**src/rtl/wb_mux_pkg.sv**
```systemverilog
// wb_mux_pkg: shared types, default address map and decode helper for the Wishbone slave mux
// Holds the FSM state enum, the slave-select enum and the default base/mask/data constants
// that the mux top and the dino register bank agree on.
package wb_mux_pkg;
    typedef enum logic [1:0] {IDLE, ACTIVE, RESP} state_t;
    typedef enum logic [1:0] {S0, S1, NONE} slv_t;
    localparam logic [31:0] DEF_S0_BASE      = 32'h3000_0000;
    localparam logic [31:0] DEF_S1_BASE      = 32'h3100_0000;
    localparam logic [31:0] DEF_ADDR_MASK    = 32'hFF00_0000;
    localparam logic [31:0] DEF_UNMAP_DATA   = 32'hDEAD_BEEF;
    localparam logic [31:0] DEF_TIMEOUT_DATA = 32'hBAD0_0000;
    localparam int          DEF_TIMEOUT_CYC  = 256;
    // Slave 0 wins when both windows match.
    function automatic slv_t decode(input logic [31:0] adr, input logic [31:0] s0_base,
                                    input logic [31:0] s1_base, input logic [31:0] mask);
        return ((adr & mask) == s0_base) ? S0 : ((adr & mask) == s1_base) ? S1 : NONE;
    endfunction
endpackage

```
**src/rtl/wb_mux_timeout.sv**
```systemverilog
// wb_mux_timeout: counts ACTIVE cycles and strobes expire on the last allowed one
// Ports:
//   clk, rst  clock and synchronous active-high reset
//   active    high while the mux FSM is in ACTIVE
//   expire    high in the TIMEOUT_CYC-th consecutive ACTIVE cycle
module wb_mux_timeout #(
    parameter int TIMEOUT_CYC = 256
) (
    input  logic clk,
    input  logic rst,
    input  logic active,
    output logic expire
);
    localparam int W = $clog2(TIMEOUT_CYC) + 1;
    logic [W-1:0] cnt;
    // Held at zero outside ACTIVE, so each entry into ACTIVE starts a fresh count.
    always_ff @(posedge clk) begin
        if (rst || !active) cnt <= '0;
        else cnt <= cnt + 1'b1;
    end
    assign expire = active && (cnt == W'(TIMEOUT_CYC - 1));
endmodule

```
**src/rtl/wb_slave_mux.sv**
```systemverilog
// wb_slave_mux: Wishbone classic decoder from the Caravel slave port to the AES core and dino regs
// Optional feature macro: WB_TIMEOUT_EN (forced termination of hung slave cycles).
// Ports:
//   wb_clk_i, wb_rst_i              clock, synchronous active-high reset
//   wbs_cyc/stb/we/sel/adr/dat_i    master request
//   wbs_ack_o, wbs_dat_o            registered one-cycle ack and read data
//   sN_cyc/stb/we/sel/adr/dat_o     slave N request (N=0 AES, N=1 dino regs)
//   sN_ack_i, sN_dat_i              slave N response
//   timeout_flag_o, timeout_cnt_o   sticky timeout flag and saturating timeout count
module wb_slave_mux
    import wb_mux_pkg::*;
#(
    parameter logic [31:0] S0_BASE      = DEF_S0_BASE,
    parameter logic [31:0] S1_BASE      = DEF_S1_BASE,
    parameter logic [31:0] ADDR_MASK    = DEF_ADDR_MASK,
    parameter logic [31:0] UNMAP_DATA   = DEF_UNMAP_DATA,
    parameter int          TIMEOUT_CYC  = DEF_TIMEOUT_CYC,
    parameter logic [31:0] TIMEOUT_DATA = DEF_TIMEOUT_DATA
) (
    input  logic        wb_clk_i,
    input  logic        wb_rst_i,
    input  logic        wbs_cyc_i,
    input  logic        wbs_stb_i,
    input  logic        wbs_we_i,
    input  logic [3:0]  wbs_sel_i,
    input  logic [31:0] wbs_adr_i,
    input  logic [31:0] wbs_dat_i,
    output logic        wbs_ack_o,
    output logic [31:0] wbs_dat_o,
    output logic        s0_cyc_o,
    output logic        s0_stb_o,
    output logic        s0_we_o,
    output logic [3:0]  s0_sel_o,
    output logic [27:0] s0_adr_o,
    output logic [31:0] s0_dat_o,
    input  logic        s0_ack_i,
    input  logic [31:0] s0_dat_i,
    output logic        s1_cyc_o,
    output logic        s1_stb_o,
    output logic        s1_we_o,
    output logic [3:0]  s1_sel_o,
    output logic [27:0] s1_adr_o,
    output logic [31:0] s1_dat_o,
    input  logic        s1_ack_i,
    input  logic [31:0] s1_dat_i,
    output logic        timeout_flag_o,
    output logic [7:0]  timeout_cnt_o
);
    state_t      state, state_n;
    slv_t        sel_q;
    logic        active, take_ack, fin, expire;
    logic [31:0] rdat, resp_dat;

    assign active   = state == ACTIVE;
    assign s0_cyc_o = active && sel_q == S0 && wbs_cyc_i;
    assign s0_stb_o = active && sel_q == S0 && wbs_stb_i;
    assign s1_cyc_o = active && sel_q == S1 && wbs_cyc_i;
    assign s1_stb_o = active && sel_q == S1 && wbs_stb_i;
    assign s0_we_o  = wbs_we_i;
    assign s1_we_o  = wbs_we_i;
    assign s0_sel_o = wbs_sel_i;
    assign s1_sel_o = wbs_sel_i;
    assign s0_adr_o = wbs_adr_i[27:0];
    assign s1_adr_o = wbs_adr_i[27:0];
    assign s0_dat_o = wbs_dat_i;
    assign s1_dat_o = wbs_dat_i;

    // An unmapped cycle behaves like a slave that acks at once with UNMAP_DATA.
    assign take_ack = sel_q == S0 ? s0_ack_i : sel_q == S1 ? s1_ack_i : 1'b1;
    assign rdat     = sel_q == S0 ? s0_dat_i : sel_q == S1 ? s1_dat_i : UNMAP_DATA;
    assign resp_dat = take_ack ? rdat : TIMEOUT_DATA;
    // Dropping cyc aborts the cycle even if an ack arrives alongside it.
    assign fin      = active && wbs_cyc_i && (take_ack || expire);

    always_comb begin
        state_n = state;
        if (state == IDLE) state_n = (wbs_cyc_i && wbs_stb_i) ? ACTIVE : IDLE;
        else if (state == ACTIVE) state_n = !wbs_cyc_i ? IDLE : fin ? RESP : ACTIVE;
        else state_n = IDLE;
    end

    always_ff @(posedge wb_clk_i) begin
        if (wb_rst_i) begin
            state     <= IDLE;
            sel_q     <= NONE;
            wbs_ack_o <= 1'b0;
            wbs_dat_o <= '0;
        end else begin
            state     <= state_n;
            if (state == IDLE && wbs_cyc_i && wbs_stb_i)
                sel_q <= decode(wbs_adr_i, S0_BASE, S1_BASE, ADDR_MASK);
            wbs_ack_o <= fin;
            if (fin) wbs_dat_o <= resp_dat;
        end
    end

`ifdef WB_TIMEOUT_EN
    logic tmo;
    wb_mux_timeout #(.TIMEOUT_CYC(TIMEOUT_CYC)) u_timeout (
        .clk(wb_clk_i), .rst(wb_rst_i), .active(active), .expire(expire)
    );
    // A same-cycle ack outranks expiry, so only ack-less terminations count.
    assign tmo = fin && !take_ack;
    always_ff @(posedge wb_clk_i) begin
        if (wb_rst_i) begin
            timeout_flag_o <= 1'b0;
            timeout_cnt_o  <= '0;
        end else if (tmo) begin
            timeout_flag_o <= 1'b1;
            timeout_cnt_o  <= timeout_cnt_o + {7'd0, timeout_cnt_o != 8'hFF};
        end
    end
`else
    // TIMEOUT_CYC < 2 is never a legal setting, so expiry is constant low here.
    assign expire         = TIMEOUT_CYC < 2;
    assign timeout_flag_o = 1'b0;
    assign timeout_cnt_o  = '0;
`endif
endmodule

```
**config.mk**
```make
export PLATFORM = ihp-sg13g2
export DESIGN_NAME = wb_slave_mux
export DESIGN_NICKNAME = d
export VERILOG_FILES = /design/src/rtl/wb_mux_pkg.sv /design/src/rtl/wb_mux_timeout.sv /design/src/rtl/wb_slave_mux.sv
export SDC_FILE = /design/constraint.sdc
export NUM_CORES = 1
export LEC_CHECK = 0
export ABC_AREA = 1
export CAP_MARGIN = 25
export CORE_AREA = 24 24 139 142
export DETAILED_ROUTE_END_ITERATION = 12
export DIE_AREA = 0 0 163 166
export DONT_BUFFER_PORTS = 1
export HOLD_SLACK_MARGIN = 0.08
export SYNTH_ARGS = -nofsm -noshare
export SYNTH_HDL_FRONTEND = slang
export SYNTH_SLANG_ARGS = --single-unit
```
**constraint.sdc**
```tcl
create_clock -name wb_clk_i -period 1.1 [get_ports wb_clk_i]
set_clock_uncertainty 0.05 [all_clocks]
set_input_delay 0.275 -clock wb_clk_i [delete_from_list [all_inputs] [get_ports wb_clk_i]]
set_output_delay 0.275 -clock wb_clk_i [all_outputs]
set_load 0.005 [all_outputs]
```
==> results of run 1 <==
## per-layer routing
| metal | track usage | vias up | wire length (µm) |
|---|---|---|---|
| Metal3 | 0.0927 | 126 | 5540 |
| Metal5 | 0 | - | 4 |
| Metal4 | 0.0230 | 4 | 1040 |
| Metal1 | - | 1108 | - |
| Metal2 | 0.132 | 876 | 5920 |
## layout by cell type (no fill, tap or decap), drive strengths merged, types with 8 or more instances in the layout
master / synthesis / routed
a22oi: 8 / 8
buf: 154 / 58
dfrbpq: 37 / 37
inv: 44 / 47
nand2: 103 / 103
nand2b: 25 / 25
nor2: 12 / 12
nor2b: 32 / 32
o21ai: 25 / 25
tiehi: 1 / 37
tielo: 1 / 9
## kinds of logic after synthesis
kind of cell / synth area share
compound gates: 0.0646
buf+inv: 0.294
flops: 0.353
other cells: 0.00283
simple gates: 0.286
## path summary, 6_finish.rpt
check	end	slack, ns	depth (start not counted)
min reg2reg	sel_q[1]	0.31	2
max reg2reg	wbs_dat_o[24]	-0.04	11
max	s0_cyc_o	-0.06	7
min	sel_q[0]	0.11	2
## cell usage after synthesis, drive strengths merged
| cell type | number |
|---|---|
| buf | 154 |
| nor2 | 12 |
| nor4 | 2 |
| nand2b | 25 |
| inv | 44 |
| tiehi | 1 |
| a21oi | 2 |
| a22oi | 8 |
| nor2b | 32 |
| nand3 | 5 |
| o21ai | 25 |
| tielo | 1 |
| nand2 | 103 |
| dfrbpq | 37 |
## repair_timing
| action | 4_1_cts | 5_1_grt |
|---|---|---|
| pin swaps | 5 | 6 |
| setup buffers | 9 | 7 |
| hold buffers | 1 | 0 |
| hold endpoints to repair | 4 | 0 |
| endpoints found under the setup margin | 5 | 34 |
| resized for setup | 19 | 8 |
## power groups by stage
stage	Combinational, mW	Clock (mW)	Sequential, mW
detailed placement	0.180	0	1.92
CTS	0.196	0.678	1.89
finish	0.206	0.637	1.89
floorplan	0.269	0	1.90
global placement	0.176	0	1.92
global route	0.234	0.742	1.89
## area by class of cell
type,instances,share of cell area
tie cells,46,0.0669
clock buffers,9,0.0262
inverters,44,0.0509
repair buffers,50,0.120
clock inverters,3,0.00327
multi-input cells,214,0.369
flip-flops and latches,37,0.364
## flip-flops by register name (all words and copies together) (netlist names)
name       cells
sel_q          2
wbs_ack_o      1
wbs_dat_o     32
state          2
## metrics by stage
stage / std cells / instance area (µm²) / TNS, ns / total power, mW
2_1_floorplan: 495 / 5450 / 0 / 2.17
3_3_place_gp: 375 / 4570 / 0 / 2.09
3_5_place_dp: 375 / 4570 / -0.311 / 2.10
4_1_cts: 397 / 4890 / -0.162 / 2.77
5_1_grt: 403 / 4990 / -2.64 / 2.87
6_report: 403 / 4990 / -0.219 / 2.74
==> run_results.csv, run 1 <==
group,metric,value,unit
outcome,outcome,"complete, but fails checks",
outcome,violations,"negative setup slack",
floorplan,n_tap_cell,0,
global_route,grt_pass1_wl,17.4,mm
timing,hold_viol,0,
yosys,yosysTopAreaCell,"dfrbpq_1",
critical_path,path_delay_family,"buffers and inverters",
clock_network,cts.sink_count,37,
global_route,track_usage,0.0604,
route,ant_nets,0,
timing,drv_fanout,0,
power,p_seq_frac,0.692,
route,drcViolationCount,0,
yosys,ys_ff_latch,37,
route,via_count,2114,
critical_path,max_stage_delay,0.19,ns
clock_network,cts_buffers,9,
critical_path,critPathArrivalTime,0.83,ns
critical_path,slowest_stage,"dfrbpq_2",
yosys,ys_warn_count,1,
yosys,netlist_top_cells_area,"dfrbpq_1, buf_1, nand2_1",
timing,finalWorstSetupSlack,-0.0578,ns
timing,grt_setup_unrepaired,"true",
route,vias_per_cell,5.25,
global_route,grt_pass1_vias,2225,
yosys,yosysTopAreaCellShare,0.353,
yosys,avgSynthCellArea,11.4,µm²
floorplan,fp.dieW,163,µm
route,drtPass1Iterations,4,
power,power_density,548,nW/µm²
power,leakage,517,nW
power,switchingPower,468,µW
route,totalWireLength,12.5,mm
yosys,syn_area,5130,µm²
global_route,grt_max_degree,9,
place,gp_congestion,0.584,
clock_network,cts_max_path_buffers,2,
critical_path,critPathKind,"flop to output port",
cells_and_area,seqCellArea,1820,µm²
route,avgRoutedWirePerCell,31.0,µm
floorplan,die_height,166,µm
timing,period_minus_slack,1.16,ns
timing,relSlewSlack,0.922,
floorplan,core,13000,µm²
critical_path,crit_start,"state[1]",
floorplan,dieArea,27100,µm²
route,drt_iter0_drc,75,
timing,fin_crit_sh,1.05,
yosys,syn_inst,451,
power,pwr-share-comb,0.075,
clock_network,clk_latency,0.23,ns
critical_path,cp_max_fo,2,
cells_and_area,multi_input_area,1840,µm²
cells_and_area,drive_above_1_share,0.149,
min_path,hp-class,"input pin to flop",
critical_path,crit_chain,"inv_2, nand2_2, nor2_2, inv_2, buf_8, nor2_2, buf_2",
place,dpl_worst_slack,-0.0460,ns
place,dp_hpwl,10.2,mm
power,swShare,0.171,
clock_network,htreeDepth,3,
floorplan,design.portCount,315,
yosys,synth_cell_types,19,
clock_network,cts_tree,"done",
clock_network,cts_root_buf,"buf_4",
critical_path,critPathLaunchType,"flop",
place,io_buffer_count,0,
cells_and_area,fin_nets,541,
timing,setup_viol,13,
timing,timing.fmax,864,MHz
floorplan,start_util,0.395,
critical_path,cp_data_required_time,0.77,ns
clock_network,clk_pin_slew,0.04,ns
critical_path,end_kind,"output port",
cells_and_area,fillers,874,
yosys,ys_seq_area_frac,0.353,
critical_path,rr_startpoint,"state[1]",
global_route,grt_overflow,0,
timing,tightest_slew,0.194,ns
cells_and_area,antennaDiodeCount,0,
power,pwr-share-clk,0.233,
timing,slew_violations,0,
min_path,min_from,"wbs_adr_i[24]",
global_route,antenna_found_initial,0,
power,peakVddDrop,11400,µV
flow_run,cap_violations,0,
power,intPower,2.27,mW
timing,fin_hold_ws,0.110,ns
cells_and_area,area_growth,-2.79,%
critical_path,crit_buf_inv,4,
floorplan,rows,30,
cells_and_area,fin_util,0.384,
(Power assumes the default switching activity.)
==> inputs of run 2 (changes only) <==
- ABC_AREA: 1 -> 0
- CORE_AREA: 24 24 139 142 -> 24 24 134 137
- DIE_AREA: 0 0 163 166 -> 0 0 158 161
==> run_results.csv, run 2 <==
group,metric,value,unit
route,ant_nets,0,
floorplan,core,12000,µm²
cells_and_area,fin_nets,440,
floorplan,n_tap_cell,0,
cells_and_area,stdcell_area,4390,µm²
clock_network,clk_latency,0.22,ns
timing,tightest_slew,0.187,ns
global_route,track_usage,0.0564,
critical_path,max_stage_delay,0.20,ns
power,power_density,597,nW/µm²
route,avgRoutedWirePerCell,37.1,µm
clock_network,htreeDepth,3,
cells_and_area,drive_above_1_share,0.126,
critical_path,critPathKind,"flop to output port",
yosys,netlist_top_cells_area,"dfrbpq_1, buf_1, a221oi_1",
power,p_seq_frac,0.713,
critical_path,crit_chain,"nand3b_1, buf_2, nor3_2",
power,swShare,0.153,
yosys,ys_ff_latch,37,
clock_network,cts_buffers,9,
timing,period_minus_slack,1.08,ns
yosys,ys_warn_count,1,
critical_path,critPathLaunchType,"flop",
place,gp_congestion,0.550,
flow_run,cap_violations,0,
critical_path,path_delay_family,"simple AND/OR/NAND/NOR gates",
place,placed_area,3980,µm²
cells_and_area,area_growth,-7.35,%
critical_path,crit_buf_inv,1,
place,dpl_worst_slack,-0.0344,ns
clock_network,cts_tree,"done",
floorplan,design.portCount,315,
timing,grt_setup_unrepaired,"true",
yosys,syn_inst,358,
place,dp_hpwl,8.93,mm
floorplan,rows,29,
yosys,synth-main-ff-cell,"dfrbpq_1",
timing,slew_violations,0,
min_path,hp-class,"input pin to flop",
yosys,yosysTopAreaCell,"dfrbpq_1",
floorplan,start_util,0.394,
cells_and_area,largest-register,"wbs_dat_o",
clock_network,cts.sink_count,37,
cells_and_area,layout_commonest_cell,"inv_1",
timing,setup_viol,0,
yosys,ys_seq_area_frac,0.382,
timing,drv_fanout,0,
timing,finalWorstSetupSlack,0.0191,ns
route,drtPass1Iterations,4,
yosys,syn_area,4740,µm²
clock_network,clk_pin_slew,0.04,ns
power,pwr-share-clk,0.237,
timing,relSlewSlack,0.926,
place,dp_cells,274,
floorplan,dieArea,25400,µm²
power,power,2.62,mW
global_route,grt_overflow,0,
yosys,synth_most_common_cell,"buf_1",
yosys,yosysTopAreaCellShare,0.382,
timing,hold_viol,0,
cells_and_area,antennaDiodeCount,0,
cells_and_area,fin_cells,302,
critical_path,slowest_stage,"dfrbpq_2",
global_route,grt_max_degree,14,
power,leakage,500,nW
yosys,synth_commonest_cells,"buf_1, dfrbpq_1, inv_1, o21ai_1",
yosys,avgSynthCellArea,13.2,µm²
power,switchingPower,401,µW
cells_and_area,mostFrequentLayoutCells,"inv_1, tiehi, dfrbpq_1",
critical_path,cp_data_required_time,0.77,ns
cells_and_area,largestRegisters,"wbs_dat_o x32, sel_q x2, state x2",
clock_network,cts_root_buf,"buf_4",
cells_and_area,largest_reg_flops,32,
route,totalWireLength,11.2,mm
power,intPower,2.22,mW
route,drcViolationCount,0,
timing,fin_crit_sh,0.983,
power,pwr-share-comb,0.050,
floorplan,fp.dieW,158,µm
critical_path,end_kind,"output port",
route,via_count,1831,
route,drt_iter0_drc,147,
timing,fin_hold_ws,0.131,ns
outcome,outcome,"finished, final reports clean",
global_route,grt_pass1_wl,15.1,mm
route,vias_per_cell,6.06,
yosys,synth_cell_types,27,
clock_network,cts_max_path_buffers,2,
power,peakVddDrop,6660,µV
critical_path,cp_max_fo,3,
timing,timing.fmax,925,MHz
place,io_buffer_count,0,
critical_path,critPathArrivalTime,0.76,ns
global_route,grt_pass1_vias,1955,
floorplan,die_height,161,µm
global_route,antenna_found_initial,0,
run 2: cell types whose count changed in the layout (fill, tap and decap cells not counted), moves of 3 or more:
cell      delta
nand2_1     -85
nor2b_1     -30
a221oi_1    +24
nand2_2     -11
mux2_1       +9
o21ai_1      +8
a22oi_1      -7
inv_2        -5
nor2_2       -5
and4_1       +4
buf_1        -4
nand3_1      -4
buf_8        -3
inv_1        -3
run 2: layer usage:
metal / share of wire / routed length [µm] / GRT usage / vias up
Metal5: 0 / 0 / 0 / -
Metal4: 0.078 / 879 / 0.0185 / 0
Metal3: 0.43 / 4850 / 0.0828 / 120
Metal2: 0.49 / 5480 / 0.131 / 813
Metal1: - / - / - / 898
run 2: per-stage QoR:
stage | util | setup TNS, ns
after global routing | 0.365 | -0.884
final | 0.365 | 0
after detailed placement | 0.330 | -0.304
after floorplan | - | 0
after global placement | 0.330 | -0.0429
after CTS | 0.357 | -0.0181
run 2: power by group through the flow:
stage	clock [mW]	sequential (mW)	combinational, mW
after floorplan	0	1.88	0.218
after global placement	0	1.89	0.104
after detailed placement	0	1.89	0.105
after CTS	0.640	1.87	0.125
after global routing	0.699	1.87	0.150
final	0.622	1.87	0.132
run 2: cell families (layout without fill, tap and decap cells):
| kind of cell | count (synthesis) | in the layout | synth area share |
|---|---|---|---|
| AOI/OAI and AO/OA | 61 | 61 | 0.145 |
| buffers and inverters | 192 | 92 | 0.323 |
| DFF | 37 | 37 | 0.382 |
| muxes | 10 | 10 | 0.0386 |
| other | 2 | 46 | 0.00306 |
| and+or+nand+nor | 56 | 56 | 0.109 |
run 2: path summary, 6_finish.rpt:
check                                    from             to  slack (ns)  depth (start not counted)
worst min-delay path                 wb_rst_i       sel_q[1]        0.13                          2
worst min register to register  wbs_dat_o[24]  wbs_dat_o[24]        0.27                          2
worst max-delay path                 state[1]       s1_cyc_o        0.02                          3
worst max register to register       state[1]   wbs_dat_o[9]        0.02                          5
run 2: layout make-up:
class,count,area [µm²]
inverters,36,209
clock inverters,3,16.3
tie cells,46,334
fillers,763,7650
clock buffers,9,131
multi-input cells,127,1410
flip-flops and latches,37,1820
repair buffers,44,481
run 2: timing repair:
item                                   4_1_cts  5_1_grt
setup endpoints to repair                   20       28
resized for setup                           15       13
hold buffers                                 3        0
pin swaps                                    1        8
setup buffers                                6        4
endpoints found under the hold margin       13        0
==> inputs of run 3 (changes only) <==
--- a/constraint.sdc
+++ b/constraint.sdc
@@ -4,2 +4,2 @@
 set_output_delay 0.275 -clock wb_clk_i [all_outputs]
-set_load 0.005 [all_outputs]
+set_load 0.1 [all_outputs]
==> run_results.csv, run 3 (synthesis results as in run 2) <==
group,metric,value,unit
floorplan,core,12000,µm²
place,dp_hpwl,9.36,mm
power,intPower,2.24,mW
clock_network,cts.sink_count,37,
min_path,min_from,"wb_rst_i",
timing,drv_fanout,0,
flow_run,cap_violations,0,
timing,finalWorstSetupSlack,-0.113,ns
floorplan,start_util,0.394,
cells_and_area,layout_commonest_cell,"buf_2",
cells_and_area,mostFrequentLayoutCells,"buf_2, inv_1, tiehi",
timing,tightest_slew,0.229,ns
cells_and_area,largest-register,"wbs_dat_o",
cells_and_area,drive_above_1_share,0.249,
timing,setup_viol,8,
critical_path,end_kind,"output port",
timing,fin_hold_ws,0.134,ns
cells_and_area,fillers,761,
clock_network,cts_tree,"done",
critical_path,crit_chain,"nand3b_1, buf_4, nor3_2, buf_8",
floorplan,fp.dieW,158,µm
critical_path,critPathArrivalTime,0.89,ns
route,drt_iter0_drc,94,
critical_path,critPathKind,"flop to output port",
timing,grt_setup_unrepaired,"true",
route,totalWireLength,11.8,mm
power,power_density,571,nW/µm²
cells_and_area,largest_reg_flops,32,
clock_network,cts_root_buf,"buf_4",
floorplan,die_height,161,µm
global_route,grt_overflow,0,
timing,period_minus_slack,1.21,ns
floorplan,design.portCount,315,
global_route,grt_max_degree,27,
cells_and_area,area_growth,3.83,%
clock_network,cts_buffers,9,
critical_path,critPathLaunchType,"flop",
timing,slew_violations,0,
global_route,gr-usage-metal2,0.137,
cells_and_area,fin_cells,341,
cells_and_area,fin_nets,479,
global_route,grt_pass1_wl,15.8,mm
timing,relSlewSlack,0.909,
timing,fin_crit_sh,1.10,
cells_and_area,antennaDiodeCount,0,
power,pwr-share-comb,0.115,
place,placed_area,4470,µm²
global_route,use_metal3,0.0819,
clock_network,htreeDepth,3,
place,dp_cells,311,
global_route,busiest_layer,"Metal2",
global_route,track_usage,0.0590,
critical_path,rr_startpoint,"state[1]",
critical_path,cp_max_fo,3,
critical_path,cp_data_required_time,0.77,ns
clock_network,cts_max_path_buffers,2,
power,leakage,474,nW
power,p_seq_frac,0.663,
timing,tns,-0.427,ns
critical_path,crit_start,"state[1]",
outcome,violations,"negative setup slack",
floorplan,n_tap_cell,0,
min_path,hp-class,"input pin to flop",
power,swShare,0.201,
global_route,grt_pass1_vias,2051,
route,drtPass1Iterations,4,
route,avgRoutedWirePerCell,34.6,µm
critical_path,max_stage_delay,0.20,ns
cells_and_area,largestRegisters,"wbs_dat_o x32, sel_q x2, state x2",
critical_path,slowest_stage,"dfrbpq_2",
route,drcViolationCount,0,
floorplan,dieArea,25400,µm²
power,pwr-share-clk,0.222,
floorplan,rows,29,
route,vias_per_cell,5.75,
route,ant_nets,0,
route,via_count,1960,
timing,hold_viol,0,
place,io_buffer_count,0,
timing,timing.fmax,825,MHz
clock_network,clk_latency,0.22,ns
cells_and_area,stdcell_area,4920,µm²
global_route,metal4_usage,0.0254,
power,switchingPower,564,µW
place,gp_congestion,0.542,
global_route,antenna_found_initial,0,
clock_network,clk_pin_slew,0.04,ns
outcome,outcome,"complete, but fails checks",
power,peakVddDrop,14400,µV
==> run 3: worst max-delay path, delay by kind of cell (launching register included) <==
family / cells / cell delay (ns)
and+or+nand+nor: 2 / 0.22
buffers and inverters: 2 / 0.25
DFF: 1 / 0.20
==> run 3: power by group through the flow <==
stage | logic, mW | clock network, mW | registers [mW]
after floorplan | 1.09 | 0 | 1.98
after global placement | 0.288 | 0 | 1.88
after detailed placement | 0.288 | 0 | 1.88
after CTS | 0.309 | 0.650 | 1.86
after global routing | 0.343 | 0.711 | 1.86
final | 0.324 | 0.624 | 1.86
==> run 3: layer usage <==
| layer | part of all wire | wire (µm) | vias to the layer above |
|---|---|---|---|
| Metal5 | 0.000085 | 1 | - |
| Metal4 | 0.10 | 1210 | 2 |
| Metal3 | 0.41 | 4810 | 143 |
| Metal2 | 0.49 | 5790 | 836 |
| Metal1 | - | - | 979 |
==> run 3: final timing paths <==
| check | depth (start not counted) | slack [ns] | end |
|---|---|---|---|
| hold / removal | 2 | 0.13 | sel_q[1] |
| setup reg to reg | 5 | 0 | wbs_dat_o[15] |
| hold reg to reg | 2 | 0.25 | wbs_dat_o[24] |
| setup / recovery | 4 | -0.11 | s0_cyc_o |
==> run 3: stage by stage <==
stage          total power, mW  utilization  setup WS, ns
2_1_floorplan             3.07            -        -0.254
3_3_place_gp              2.17        0.371        0.0113
3_5_place_dp              2.17        0.371       -0.0544
4_1_cts                   2.82        0.398        -0.115
5_1_grt                   2.92        0.409        -0.181
6_report                  2.81        0.409        -0.113
==> run 3: cell type report <==
type	instances	area [µm²]	area share
tie	46	334	0.0678
inverter	36	209	0.0424
multi-input combinational	127	1420	0.289
clock buffer	9	131	0.0265
clock inverter	3	16.3	0.00332
timing repair buffer	83	996	0.202
sequential	37	1820	0.369
==> run 3: what timing repair did <==
action                     4_1_cts  5_1_grt
setup endpoints to repair       20       33
hold endpoints to repair        26        0
setup buffers                   10        3
pin swaps                        7        2
gates resized for setup         16       17
hold buffers                     2        0
